`config.mk`:
```
export PLATFORM = asap7
export DESIGN_NAME = sd_video_tg
export DESIGN_NICKNAME = d
export VERILOG_FILES = /design/src/rtl/sd_video_tg.sv
export SDC_FILE = /design/constraint.sdc
export NUM_CORES = 1
export LEC_CHECK = 0
export BUFFER_PORTS_ARGS = -buffer_cell BUFx2_ASAP7_75t_R
export CAP_MARGIN = 20
export CORE_UTILIZATION = 43
export CORNER = TC
export DETAILED_ROUTE_END_ITERATION = 6
export PLACE_DENSITY = 0.69
export SYNTH_ARGS = -nofsm -noshare
export SYNTH_HDL_FRONTEND = slang
export SYNTH_SLANG_ARGS = --single-unit
```
`constraint.sdc`:
```
# times in ps, capacitances in fF
create_clock -name CK_i -period 430 [get_ports CK_i]
set_clock_uncertainty 10 [all_clocks]
set_input_delay 64.5 -clock CK_i [delete_from_list [all_inputs] [get_ports CK_i]]
set_output_delay 64.5 -clock CK_i [all_outputs]
set_load 10 [all_outputs]
```
`src/rtl/sd_video_tg.sv`:
```
// sd_video_tg: parametrised NTSC/PAL SD composite-video timing generator with genlock
module sd_video_tg #(
  parameter int C_HW            = 11,
  parameter int C_H_SIZE        = 910,
  parameter int C_FIELD_HL      = 525,
  parameter int C_HSYNC_W       = 66,
  parameter int C_EQU_W         = 33,
  parameter int C_SERR_W        = 66,
  parameter int C_H_BLANK_START = 894,
  parameter int C_H_BLANK_END   = 126,
  parameter int C_VBLANK_HL     = 40,
  parameter int C_BURST_START   = 72,
  parameter int C_BURST_END     = 115,
  parameter int C_H_LOCK_OFS    = 2
) (
  input  logic            CK_i,
  input  logic            XAR_i,
  input  logic            CK_EE_i,
  input  logic            INTERLACE_i,
  input  logic            LOCK_EN_i,
  input  logic            XHD_i,
  input  logic            XVD_i,
  output logic            SYNC_o,
  output logic            BLANK_o,
  output logic            BURST_o,
  output logic            FI_o,
  output logic [C_HW-1:0] H_CTR_o,
  output logic [9:0]      HL_CTR_o,
  output logic            SOF_o
);
  localparam logic [C_HW-1:0] H_LAST     = C_HW'(C_H_SIZE - 1);
  localparam logic [C_HW-1:0] HH         = C_HW'(C_H_SIZE / 2);
  localparam logic [C_HW-1:0] HH_LAST    = C_HW'(C_H_SIZE / 2 - 1);
  localparam logic [C_HW-1:0] EQU_W      = C_HW'(C_EQU_W);
  localparam logic [C_HW-1:0] BROAD_W    = C_HW'(C_H_SIZE / 2 - C_SERR_W);
  localparam logic [C_HW-1:0] HSYNC_W    = C_HW'(C_HSYNC_W);
  localparam logic [C_HW-1:0] HB_START   = C_HW'(C_H_BLANK_START);
  localparam logic [C_HW-1:0] HB_END     = C_HW'(C_H_BLANK_END);
  localparam logic [C_HW-1:0] BU_START   = C_HW'(C_BURST_START);
  localparam logic [C_HW-1:0] BU_END     = C_HW'(C_BURST_END);
  localparam logic [C_HW-1:0] LOCK_OFS   = C_HW'(C_H_LOCK_OFS);
  localparam logic [9:0]      HL_IL_LAST = 10'(C_FIELD_HL - 1);
  localparam logic [9:0]      HL_PR_LAST = 10'(C_FIELD_HL - 2);
  localparam logic [9:0]      VBL        = 10'(C_VBLANK_HL);

  logic [C_HW-1:0] h_q, h_d, hp;
  logic [9:0]      hl_q, hl_d;
  logic [1:0]      xhd_q, xhd_d, xvd_q, xvd_d;
  logic            fi_q, fi_d, il_q, il_d, sof_q, sof_d;
  logic            sync_q, sync_d, blank_q, blank_d, burst_q, burst_d;
  logic            xhd_fall, xvd_fall, hb, wrap, vblank, eq_hl, broad_hl, sync_low;

  // Genlock fall detection and counter next state; il_q holds the field mode latched at field start
  always_comb begin
    xhd_d    = {xhd_q[0], XHD_i};
    xvd_d    = {xvd_q[0], XVD_i};
    xhd_fall = LOCK_EN_i & xhd_q[1] & ~xhd_q[0];
    xvd_fall = LOCK_EN_i & xvd_q[1] & ~xvd_q[0];
    hb       = (h_q == HH_LAST) || (h_q == H_LAST);
    wrap     = hb && (hl_q == (il_q ? HL_IL_LAST : HL_PR_LAST));
    h_d      = xhd_fall ? LOCK_OFS : (h_q == H_LAST) ? '0 : h_q + 1'b1;
    hl_d     = (xvd_fall || wrap) ? '0 : hb ? hl_q + 1'b1 : hl_q;
    fi_d     = xvd_fall ? (INTERLACE_i & (h_q >= HH)) : wrap ? (INTERLACE_i & ~fi_q) : fi_q;
    il_d     = (xvd_fall || wrap) ? INTERLACE_i : il_q;
    sof_d    = xvd_fall || wrap;
  end

  // Composite sync, blank and burst decoded from the live counters
  always_comb begin
    hp       = (h_q >= HH) ? h_q - HH : h_q;
    eq_hl    = (hl_q < 10'd6) || ((hl_q >= 10'd12) && (hl_q < 10'd18));
    broad_hl = (hl_q >= 10'd6) && (hl_q < 10'd12);
    vblank   = hl_q < VBL;
    sync_low = eq_hl ? (hp < EQU_W) : broad_hl ? (hp < BROAD_W) : (h_q < HSYNC_W);
    sync_d   = ~sync_low;
    blank_d  = vblank || (h_q >= HB_START) || (h_q < HB_END);
    burst_d  = !vblank && (h_q >= BU_START) && (h_q < BU_END);
  end

  // State registers; CK_EE_i gates every flop, synchronisers included
  always_ff @(posedge CK_i or negedge XAR_i) begin
    if (!XAR_i) begin
      h_q     <= '0;
      hl_q    <= '0;
      fi_q    <= 1'b0;
      il_q    <= 1'b1;
      sof_q   <= 1'b0;
      sync_q  <= 1'b1;
      blank_q <= 1'b1;
      burst_q <= 1'b0;
      xhd_q   <= 2'b11;
      xvd_q   <= 2'b11;
    end else if (CK_EE_i) begin
      h_q     <= h_d;
      hl_q    <= hl_d;
      fi_q    <= fi_d;
      il_q    <= il_d;
      sof_q   <= sof_d;
      sync_q  <= sync_d;
      blank_q <= blank_d;
      burst_q <= burst_d;
      xhd_q   <= xhd_d;
      xvd_q   <= xvd_d;
    end
  end

  assign SYNC_o   = sync_q;
  assign BLANK_o  = blank_q;
  assign BURST_o  = burst_q;
  assign FI_o     = fi_q;
  assign H_CTR_o  = h_q;
  assign HL_CTR_o = hl_q;
  assign SOF_o    = sof_q;
endmodule
```
==> results of run 1 <==
## flip-flops by register name (all words and copies together), names as in the netlist
name and count:
BLANK_o 1, BURST_o 1, FI_o 1, HL_CTR_o 10
H_CTR_o 11, SOF_o 1, SYNC_o 1, il_q 1
xhd_q 2, xvd_q 2
## layout make-up
cell class | count | share of cell area, %
clock buffers | 7 | 1.961
repair buffers | 35 | 6.844
multi-input cells | 171 | 47.67
well taps | 64 | 4.921
clock inverters | 1 | 0.1922
inverters | 32 | 3.845
tie cells | 31 | 3.576
flip-flops and latches | 31 | 30.99
## logic make-up after synthesis
logic type,synth area share (%)
simple gates,26.95
buf+inv,9.616
flops,35.55
xor+xnor,2.955
other cells,0.1323
compound gates,24.79
## worst max path at each step
stage	startpoint	endpoint	slack (ps)	cells past startpoint
after floorplan	HL_CTR_o[3]	FI_o	93	7
after global placement	CK_EE_i	H_CTR_o[10]	81	7
after detailed placement	CK_EE_i	H_CTR_o[10]	78	7
after CTS	H_CTR_o[0]	HL_CTR_o[9]	85	6
after global routing	H_CTR_o[0]	HL_CTR_o[9]	76	6
final	H_CTR_o[0]	HL_CTR_o[9]	85	6
## metal layers
metal	part of all wire [%]	wire length, um	global-route usage (%)
M6	0	0	0
M7	0	0	0
M3	47	309	13.95
M2	40	263	17.48
M4	9.2	60	2.367
M5	3.1	20	2.124
## power breakdown
group          switching (mW)  internal (mW)  leakage, nW
Sequential             0.0355         0.0930         5.15
Clock                  0.0313         0.0302        0.964
Combinational           0.131         0.0851         22.1
## critical path, delay by kind of cell, from the launching register on
| family | cells | cell delay (ps) |
|---|---|---|
| compound gates | 3 | 88 |
| flops | 1 | 109 |
| simple gates | 2 | 99 |
| buf+inv | 1 | 34 |
## cells in the final DEF, fill, tap and decap left out, types with 2 or more instances in the layout
| cell | n |
|---|---|
| DFFASRHQNx1 | 31 |
| NAND2x1 | 10 |
| OR3x2 | 2 |
| XNOR2x2 | 5 |
| AO22x1 | 3 |
| AND3x1 | 15 |
| OA21x2 | 8 |
| OAI21x1 | 8 |
| AOI21x1 | 6 |
| AND2x2 | 17 |
| AND4x1 | 3 |
| OR4x1 | 4 |
| AND2x4 | 2 |
| TIEHIx1 | 31 |
| AOI211x1 | 2 |
| NOR2x1 | 13 |
| BUFx3 | 3 |
| OR3x1 | 12 |
| OR2x2 | 5 |
| AO32x1 | 6 |
| OA211x2 | 11 |
| AND5x2 | 2 |
| AO21x1 | 24 |
| INVx1 | 30 |
| AO221x1 | 2 |
| BUFx2 | 37 |
## through the flow
step	cells	util (%)	area, um^2	hold slack, ps
after floorplan	281	-	34.37	27.83
after detailed placement	364	49.40	37.11	48.80
after global placement	364	49.40	37.11	49.58
after global routing	372	50.49	37.92	16.26
after CTS	372	50.49	37.92	18.43
final	372	50.49	37.92	19.51
==> impl_results.md, run 1 <==
- Crit-path max FO: 14
- Worst-Margin Slew: 151.5 ps
- Worst r2r src: H_CTR_o[0]
- Synth warnings: 1
- Dpl ws: 78.19 ps
- Slew Viols, Final: 0
- Cts bufs inserted: 5
- Diodes inserted: 0
- Final Hold Vio Count: 0
- CP startpoint kind: flip-flop
- Skew-Pair Late Insertion Delay: around 52 ps
- Fin nets: between 300 and 400
- Crit share post-route: 80.13%
- R2R Setup Slk: 85 ps
- Status: finished, final reports clean
- Setup ws final: around 85 ps
- Root Driver: BUFx2
- Critical path class: flip-flop to flip-flop
- Most instantiated cells after synthesis: DFFASRHQNx1, INVx1, AO21x1
- I/O pin total: 33
- DRT Pass-1 Iters: 3
- LEAKAGE: around 28 nW
- Core area: 75.12 um^2
- Antenna viol nets, final: 0
- Worst Hold Class: primary input to flip-flop
- CTS Sinks: 31
- Vias in the first global route: between 2,000 and 2,500
- Longest Clk Path Bufs: 2
- Hold_sp: INTERLACE_i
- Reg2reg end: HL_CTR_o[9]
- Die ar.: 115.9 um^2
- Area of the multi-input gates: 18.08 um^2
- CP max stage cell: DFFASRHQNx1
- Yosys top cell by area: DFFASRHQNx1
- End of the worst hold path: FI_o
- Min Tclk post-route: 344.6 ps
- Seq/Total Area, Yosys: 35.55%
- Synth Cell Area: 33.05 um^2
- Share of layout cells above drive strength 1: about a third
- Area contributors post-synth: DFFASRHQNx1, AO21x1, AND2x2, AND3x1, INVx1
- Mean Syn Cell Area: 0.1317 um^2
- Setup violations, final: 0
- WL/cell: ~1.8 um
- Worst-path clk slew: roughly 32 ps
- Crit path arrival time: 385 ps
- Post-CTS setup buffers: 0
- Final GP Congestion: 0.5603
- CTS tree: built
- Unrepaired setup endpoints after global routing: no
- Critical Path RT: 471 ps
- Worst Hold Depth: 2
- I/O Buffers: 32
- Yosys top cell area share: between 30% and 40%
- Die outline height: ~11 um
- Slew headroom: 52.66%
- Distinct cell type count after synthesis: 41
- Fin Setup TNS: 0 ps
- Initial Util: 44.00%
- Rows: 32
- Synthesis-to-layout area growth: 14.73%
- Max stage delay on crit path: around 110 ps
- R2R depth: 6
- Fmax achieved: 2902 MHz
- Post-cts hold buffer count: 0
- Critical path endpoint category: flip-flop
- HPWL Detailed: 489 um
- Max IR drop VDD: about 2700 uV
- Gr usage total: 7.324%
- DRC: 0
- H-tree Lvls: 2
- PwrDens: 10,710 nW/um^2
- Die Wd: ~11 um
- Top_reg_cell synth: DFFASRHQNx1
- First-pass GRT wire length: between 1000 and 1500 um
- CP cell instances: INVx1 > AND5x2 > AOI21x1 > AO21x1 > OR5x1 > AO21x2
- Top-count cell post-synth: DFFASRHQNx1
- Via count: 2,583
- Async SR Flop Fraction: 100.0%
- Mapped Cells: 251
- Congestion Overflow GR: 0
- Flop and latch count out of synthesis: 31
- Pwr Total: 0.4063 mW
- Iter 0 DRT Violations: 73
- Register area: 11.75 um^2
- Largest net degree at the start of global routing: 32
- PostCTS Resize Cnt: 0
- Fillers: 434
- Total of max-cap violations: 0
- Final WL: 653 um
- Routed vias/inst: 6.944
(Power assumes the default switching activity.)
==> run 2, diff against run 1 <==
==> constraint.sdc (replaced) <==
# times in ps, capacitances in fF
create_clock -name CK_i -period 345 [get_ports CK_i]
set_clock_uncertainty 10 [all_clocks]
set_input_delay 51.75 -clock CK_i [delete_from_list [all_inputs] [get_ports CK_i]]
set_output_delay 51.75 -clock CK_i [all_outputs]
set_load 10 [all_outputs]
==> impl_results.md, run 2 (same netlist as run 1, synthesis figures left out) <==
- Switching Share: 47.83% (-0.91 points)
- Final GP Congestion: 0.5748 (+2.6%)
- Status: finished, final reports clean
- Diodes inserted: 0 (unchanged)
- Crit path arrival time: 351 ps (-34 ps)
- Crit-path max FO: 10 (-4)
- Most used cell along the critical path: OR3x2
- Most common cell after layout, fill and taps aside: BUFx2
- Gr usage total: 7.456% (+0.13 points)
- CTS tree: built
- Iter 0 DRT Violations: 57 (-22%)
- Antenna viol nets, final: 0 (unchanged)
- Net load switching power: 0.2494 mW (+26%)
- Final Hold Vio Count: 0 (unchanged)
- Worst Hold Depth: 2 (unchanged)
- Max stage delay on crit path: 94 ps (-15 ps)
- Synthesis-to-layout area growth: 18.70%
- LEAKAGE: 30.52 nW (+8.1%)
- H-tree Lvls: 2 (unchanged)
- I/O pin total: 33 (unchanged)
- Critical Path RT: 370 ps (-100 ps)
- DRC: 0 (unchanged)
- Critical path class: flip-flop to flip-flop
- Slew headroom: 52.95% (+0.29 points)
- Cts bufs inserted: 5 (unchanged)
- Die Wd: 10.77 um (unchanged)
- Fin nets: 329 (+4.8%)
- CP cell instances: OR2x2 > OR4x2 > OR3x2 > OR3x2 > XNOR2x1 > AND2x4
- Post-CTS setup buffers: 0 (unchanged)
- Dpl ws: 27.93 ps (-50.26 ps)
- Routed vias/inst: 6.568 (-5.4%)
- Final core utilization: 52.23% (+1.7 points)
- Setup violations, final: 0 (unchanged)
- Pint: 0.2720 mW (+31%)
- Initial Util: 44.00% (unchanged)
- Crit share post-route: 94.43% (+14 points)
- Post-route insts no fill: 387 (+4.0%)
- HPWL Detailed: 507.1 um (+3.7%)
- Final WL: 663 um (+1.5%)
- Min Tclk post-route: 325.8 ps (-18.77 ps)
- Via count: 2,542 (-1.6%)
- Slew Viols, Final: 0 (unchanged)
- Rows: 32 (unchanged)
- Largest register FFs: 11 (unchanged)
- Total of max-cap violations: 0 (unchanged)
- First-pass GRT wire length: 1096 um (+2.1%)
- Root Driver: BUFx2
- Core area: 75.12 um^2 (unchanged)
- Register area: 11.75 um^2 (unchanged)
- Fin Setup TNS: 0 ps (unchanged)
- CTS Sinks: 31 (unchanged)
- CP startpoint kind: flip-flop
- Placed cell count: 379 (+4.1%)
- Fmax achieved: 3069 MHz (+5.8%)
- Unrepaired setup endpoints after global routing: no
- Logic pwr share: 56.7% (+3.5 points)
- Max IR drop VDD: 3176 uV (+18%)
- Die outline height: 10.77 um (unchanged)
- Worst-path clk slew: 32 ps (about the same)
- Setup ws final: 19.20 ps (-66.23 ps)
- CP max stage cell: DFFASRHQNx1
- Seq pwr share: 28.6% (-3.0 points)
- Worst-Margin Slew: 150.6 ps (-0.9426 ps)
- Largest net degree at the start of global routing: 32 (unchanged)
- Congestion Overflow GR: 0 (unchanged)
- R2R Setup Slk: 19 ps (-66 ps)
- Most frequent cells in the layout: BUFx2, DFFASRHQNx1, TIEHIx1
- Power share of the clock group: 14.7% (-0.5 points)
- Final hold slack: 6.721 ps (-12.79 ps)
- PwrDens: 13,290 nW/um^2 (+24%)
- Post-cts hold buffer count: 0 (unchanged)
- WL/cell: 1.713 um (-2.4%)
- Share of layout cells above drive strength 1: 36.22% (+3.1 points)
- Worst Hold Class: primary input to flip-flop
- PostCTS Resize Cnt: 0 (unchanged)
- Area of the multi-input gates: 18.08 um^2 (unchanged)
- Skew-Pair Late Insertion Delay: 52 ps (about the same)
- Die ar.: 115.9 um^2 (unchanged)
- DRT Pass-1 Iters: 3 (unchanged)
- Vias in the first global route: 2,317 (+4.8%)
- I/O Buffers: 32 (unchanged)
- R2R depth: 6 (unchanged)
- Fillers: 429 (-1.2%)
- Critical path endpoint category: flip-flop
- Longest Clk Path Bufs: 2 (unchanged)
==> run 2: path summary, 6_finish.rpt <==
kind                             start          end
max in group asynchronous        XAR_i     xhd_q[0]
setup reg to reg            H_CTR_o[2]  H_CTR_o[10]
hold / removal             INTERLACE_i         FI_o
min in group asynchronous        XAR_i  HL_CTR_o[0]
hold reg to reg                  SOF_o        SOF_o
setup / recovery            H_CTR_o[2]  H_CTR_o[10]
==> run 2: power by group through the flow <==
stage	Clock (mW)	Sequential (mW)	Combinational [mW]
after detailed placement	0	0.152	0.294
final	0.0765	0.149	0.296
after global placement	0	0.151	0.294
after floorplan	0	0.141	0.259
after global routing	0.0811	0.151	0.307
after CTS	0.0780	0.149	0.296
==> run 2: area by class of cell <==
type                            count  share of cell area [%]
Sequential cell                    31                   29.95
Clock inverter                      1                  0.1858
Multi-Input combinational cell    171                   46.08
Tap cell                           64                   4.757
Inverter                           32                   3.716
Timing Repair Buffer               50                   9.959
Tie cell                           31                   3.456
Clock buffer                        7                   1.895
==> run 2: critical path: cells and delay by family (launching register included) <==
family	cells	cell delay, ps
simple gates	5	190
flops	1	94
xor+xnor	1	15
==> run 2: routing by layer <==
metal	up-vias	routed length (um)	GRT usage, %
M5	0	22	2.274
M1	981	-	-
M3	134	318	14.36
M2	1402	266	17.70
M6	0	0	0
M4	25	55	2.188
M7	-	0	0
==> run 2: metrics by stage <==
stage	area (um^2)	power, mW
3_5_place_dp	38.42	0.4466
5_1_grt	39.23	0.5399
2_1_floorplan	34.37	0.3995
4_1_cts	39.23	0.5228
6_report	39.23	0.5214
3_3_place_gp	38.42	0.4454
==> run 3, diff against run 2 <==
--- a/config.mk
+++ b/config.mk
@@ -7,10 +7,13 @@
 export LEC_CHECK = 0
 export BUFFER_PORTS_ARGS = -buffer_cell BUFx2_ASAP7_75t_R
 export CAP_MARGIN = 20
-export CORE_UTILIZATION = 43
+export CELL_PAD_IN_SITES_DETAIL_PLACEMENT = 2
+export CELL_PAD_IN_SITES_GLOBAL_PLACEMENT = 2
+export CORE_UTILIZATION = 38
 export CORNER = TC
+export CTS_CLUSTER_SIZE = 25
 export DETAILED_ROUTE_END_ITERATION = 6
-export PLACE_DENSITY = 0.69
+export PLACE_DENSITY = 0.86
 export SYNTH_ARGS = -nofsm -noshare
 export SYNTH_HDL_FRONTEND = slang
 export SYNTH_SLANG_ARGS = --single-unit
==> impl_results.md, run 3 (same netlist as run 1, synthesis figures left out) <==
- H-tree Lvls: 2 (unchanged)
- Most frequent cells in the layout: BUFx2, DFFASRHQNx1, TIEHIx1
- Skew-Pair Late Insertion Delay: 53 ps (about the same)
- Largest net degree at the start of global routing: 32 (unchanged)
- Die ar.: 128.3 um^2 (+11%)
- Core area: 85.26 um^2 (+14%)
- Rows: 34 (+6.3%)
- Routed vias/inst: 6.636 (+1.0%)
- CP startpoint kind: flip-flop
- PostCTS Resize Cnt: 0 (unchanged)
- Most common cell after layout, fill and taps aside: BUFx2
- Synthesis-to-layout area growth: 18.79% (about the same)
- Area after DPL: 38.45 um^2 (about the same)
- Crit path arrival time: 359 ps (+8 ps)
- PwrDens: 13,390 nW/um^2 (+0.73%)
- Diodes inserted: 0 (unchanged)
- First-pass GRT wire length: 1264 um (+15%)
- Congestion Overflow GR: 0 (unchanged)
- Gr usage total: 7.788% (+0.33 points)
- Iter 0 DRT Violations: 53 (-7.0%)
- Die Wd: 11.33 um (+5.2%)
- Final hold slack: 6.563 ps (-0.1574 ps)
- Total of max-cap violations: 0 (unchanged)
- Root Driver: BUFx2
- Via count: 2,588 (+1.8%)
- Min Tclk post-route: 334.1 ps (+8.345 ps)
- Fmax achieved: 2993 MHz (-2.5%)
- Final core utilization: 46.05% (-6.2 points)
- I/O Buffers: 32 (unchanged)
- Worst-Margin Slew: 150.8 ps (+0.2006 ps)
- Post-CTS setup buffers: 0 (unchanged)
- DRT Pass-1 Iters: 3 (unchanged)
- Antenna viol nets, final: 0 (unchanged)
- Cts bufs inserted: 5 (unchanged)
- Final WL: 781 um (+18%)
- Worst-path clk slew: 34 ps (+3 ps)
- WL/cell: 2.003 um (+17%)
- LEAKAGE: 30.40 nW (-0.41%)
- Final Hold Vio Count: 0 (unchanged)
- Slew Viols, Final: 0 (unchanged)
- Final GP Congestion: 0.5520 (-4.0%)
- CTS Sinks: 31 (unchanged)
- I/O pin total: 33 (unchanged)
- Fin nets: 328 (-0.30%)
- Crit share post-route: 96.85% (+2.4 points)
- Initial Util: 38.77% (-5.2 points)
- DRC: 0 (unchanged)
- Fillers: 579 (+35%)
- Fin area: 39.26 um^2 (about the same)
- Vias in the first global route: 2,526 (+9.0%)
- Critical path class: flip-flop to flip-flop
- Fin Setup TNS: 0 ps (unchanged)
- Setup violations, final: 0 (unchanged)
- Crit-path max FO: 10 (unchanged)
- CTS tree: built
- Slew headroom: 52.89% (-0.063 points)
- Post-cts hold buffer count: 0 (unchanged)
- HPWL Detailed: 600.3 um (+18%)
- Status: finished, final reports clean
- Unrepaired setup endpoints after global routing: no
- Largest register FFs: 11 (unchanged)
- Max IR drop VDD: 2798 uV (-12%)
- Critical path endpoint category: flip-flop
- Die outline height: 11.33 um (+5.2%)
- Longest Clk Path Bufs: 2 (unchanged)
- Share of layout cells above drive strength 1: 36.02% (-0.20 points)
- Worst Hold Class: primary input to flip-flop
- Critical Path RT: 370 ps (about the same)
## run 3: changes by cell type in the layout (fill, tap and decap cells not counted)
cell,previous run,this run
BUFx3,18,17
## run 3: area by class of cell
class,instances,area (um^2),share of cell area (%)
Clock buffer,7,0.7436,1.894
Timing Repair Buffer,49,3.820,9.729
Tap cell,68,1.983,5.050
Clock inverter,1,0.07290,0.1857
Inverter,32,1.458,3.713
Sequential cell,31,11.75,29.93
Multi-Input combinational cell,171,18.08,46.05
Tie cell,31,1.356,3.453
## run 3: report_power, final
| part | switching [mW] | internal (mW) |
|---|---|---|
| registers | 0.0329 | 0.116 |
| logic | 0.182 | 0.118 |
| clock network | 0.0392 | 0.0376 |
## run 3: stage by stage
stage | std cells | worst slack [ps] | total power, mW
2_1_floorplan | 281 | 8.455 | 0.3995
3_5_place_dp | 382 | 24.26 | 0.4517
6_report | 390 | 10.86 | 0.5256
3_3_place_gp | 382 | 30.22 | 0.4468
4_1_cts | 390 | 11.50 | 0.5281
5_1_grt | 390 | 5.332 | 0.5438
## run 3: critical path: stages, from the launching register on
cell         delay (ps)
DFFASRHQNx1          98
OR2x2                39
OR4x2                48
OR3x2                43
OR3x2                40
XNOR2x1              15
AND2x4               21
## run 3: worst paths after layout
check / start / end / slack, ps / cells past startpoint
worst max-delay path: H_CTR_o[2] / H_CTR_o[10] / 11 / 6
worst min-delay path: INTERLACE_i / FI_o / 7 / 2
worst max register to register: H_CTR_o[2] / H_CTR_o[10] / 11 / 6
worst min register to register: SOF_o / SOF_o / 45 / 1
max in group asynchronous: XAR_i / xhd_q[0] / 244 / 1
min in group asynchronous: XAR_i / HL_CTR_o[1] / 9 / 1
## run 3: routing by layer
layer | global-route usage [%] | routed length (um)
M7 | 0 | 0
M6 | 0 | 0
M5 | 1.865 | 19
M4 | 2.024 | 53
M3 | 15.75 | 391
M2 | 18.26 | 316
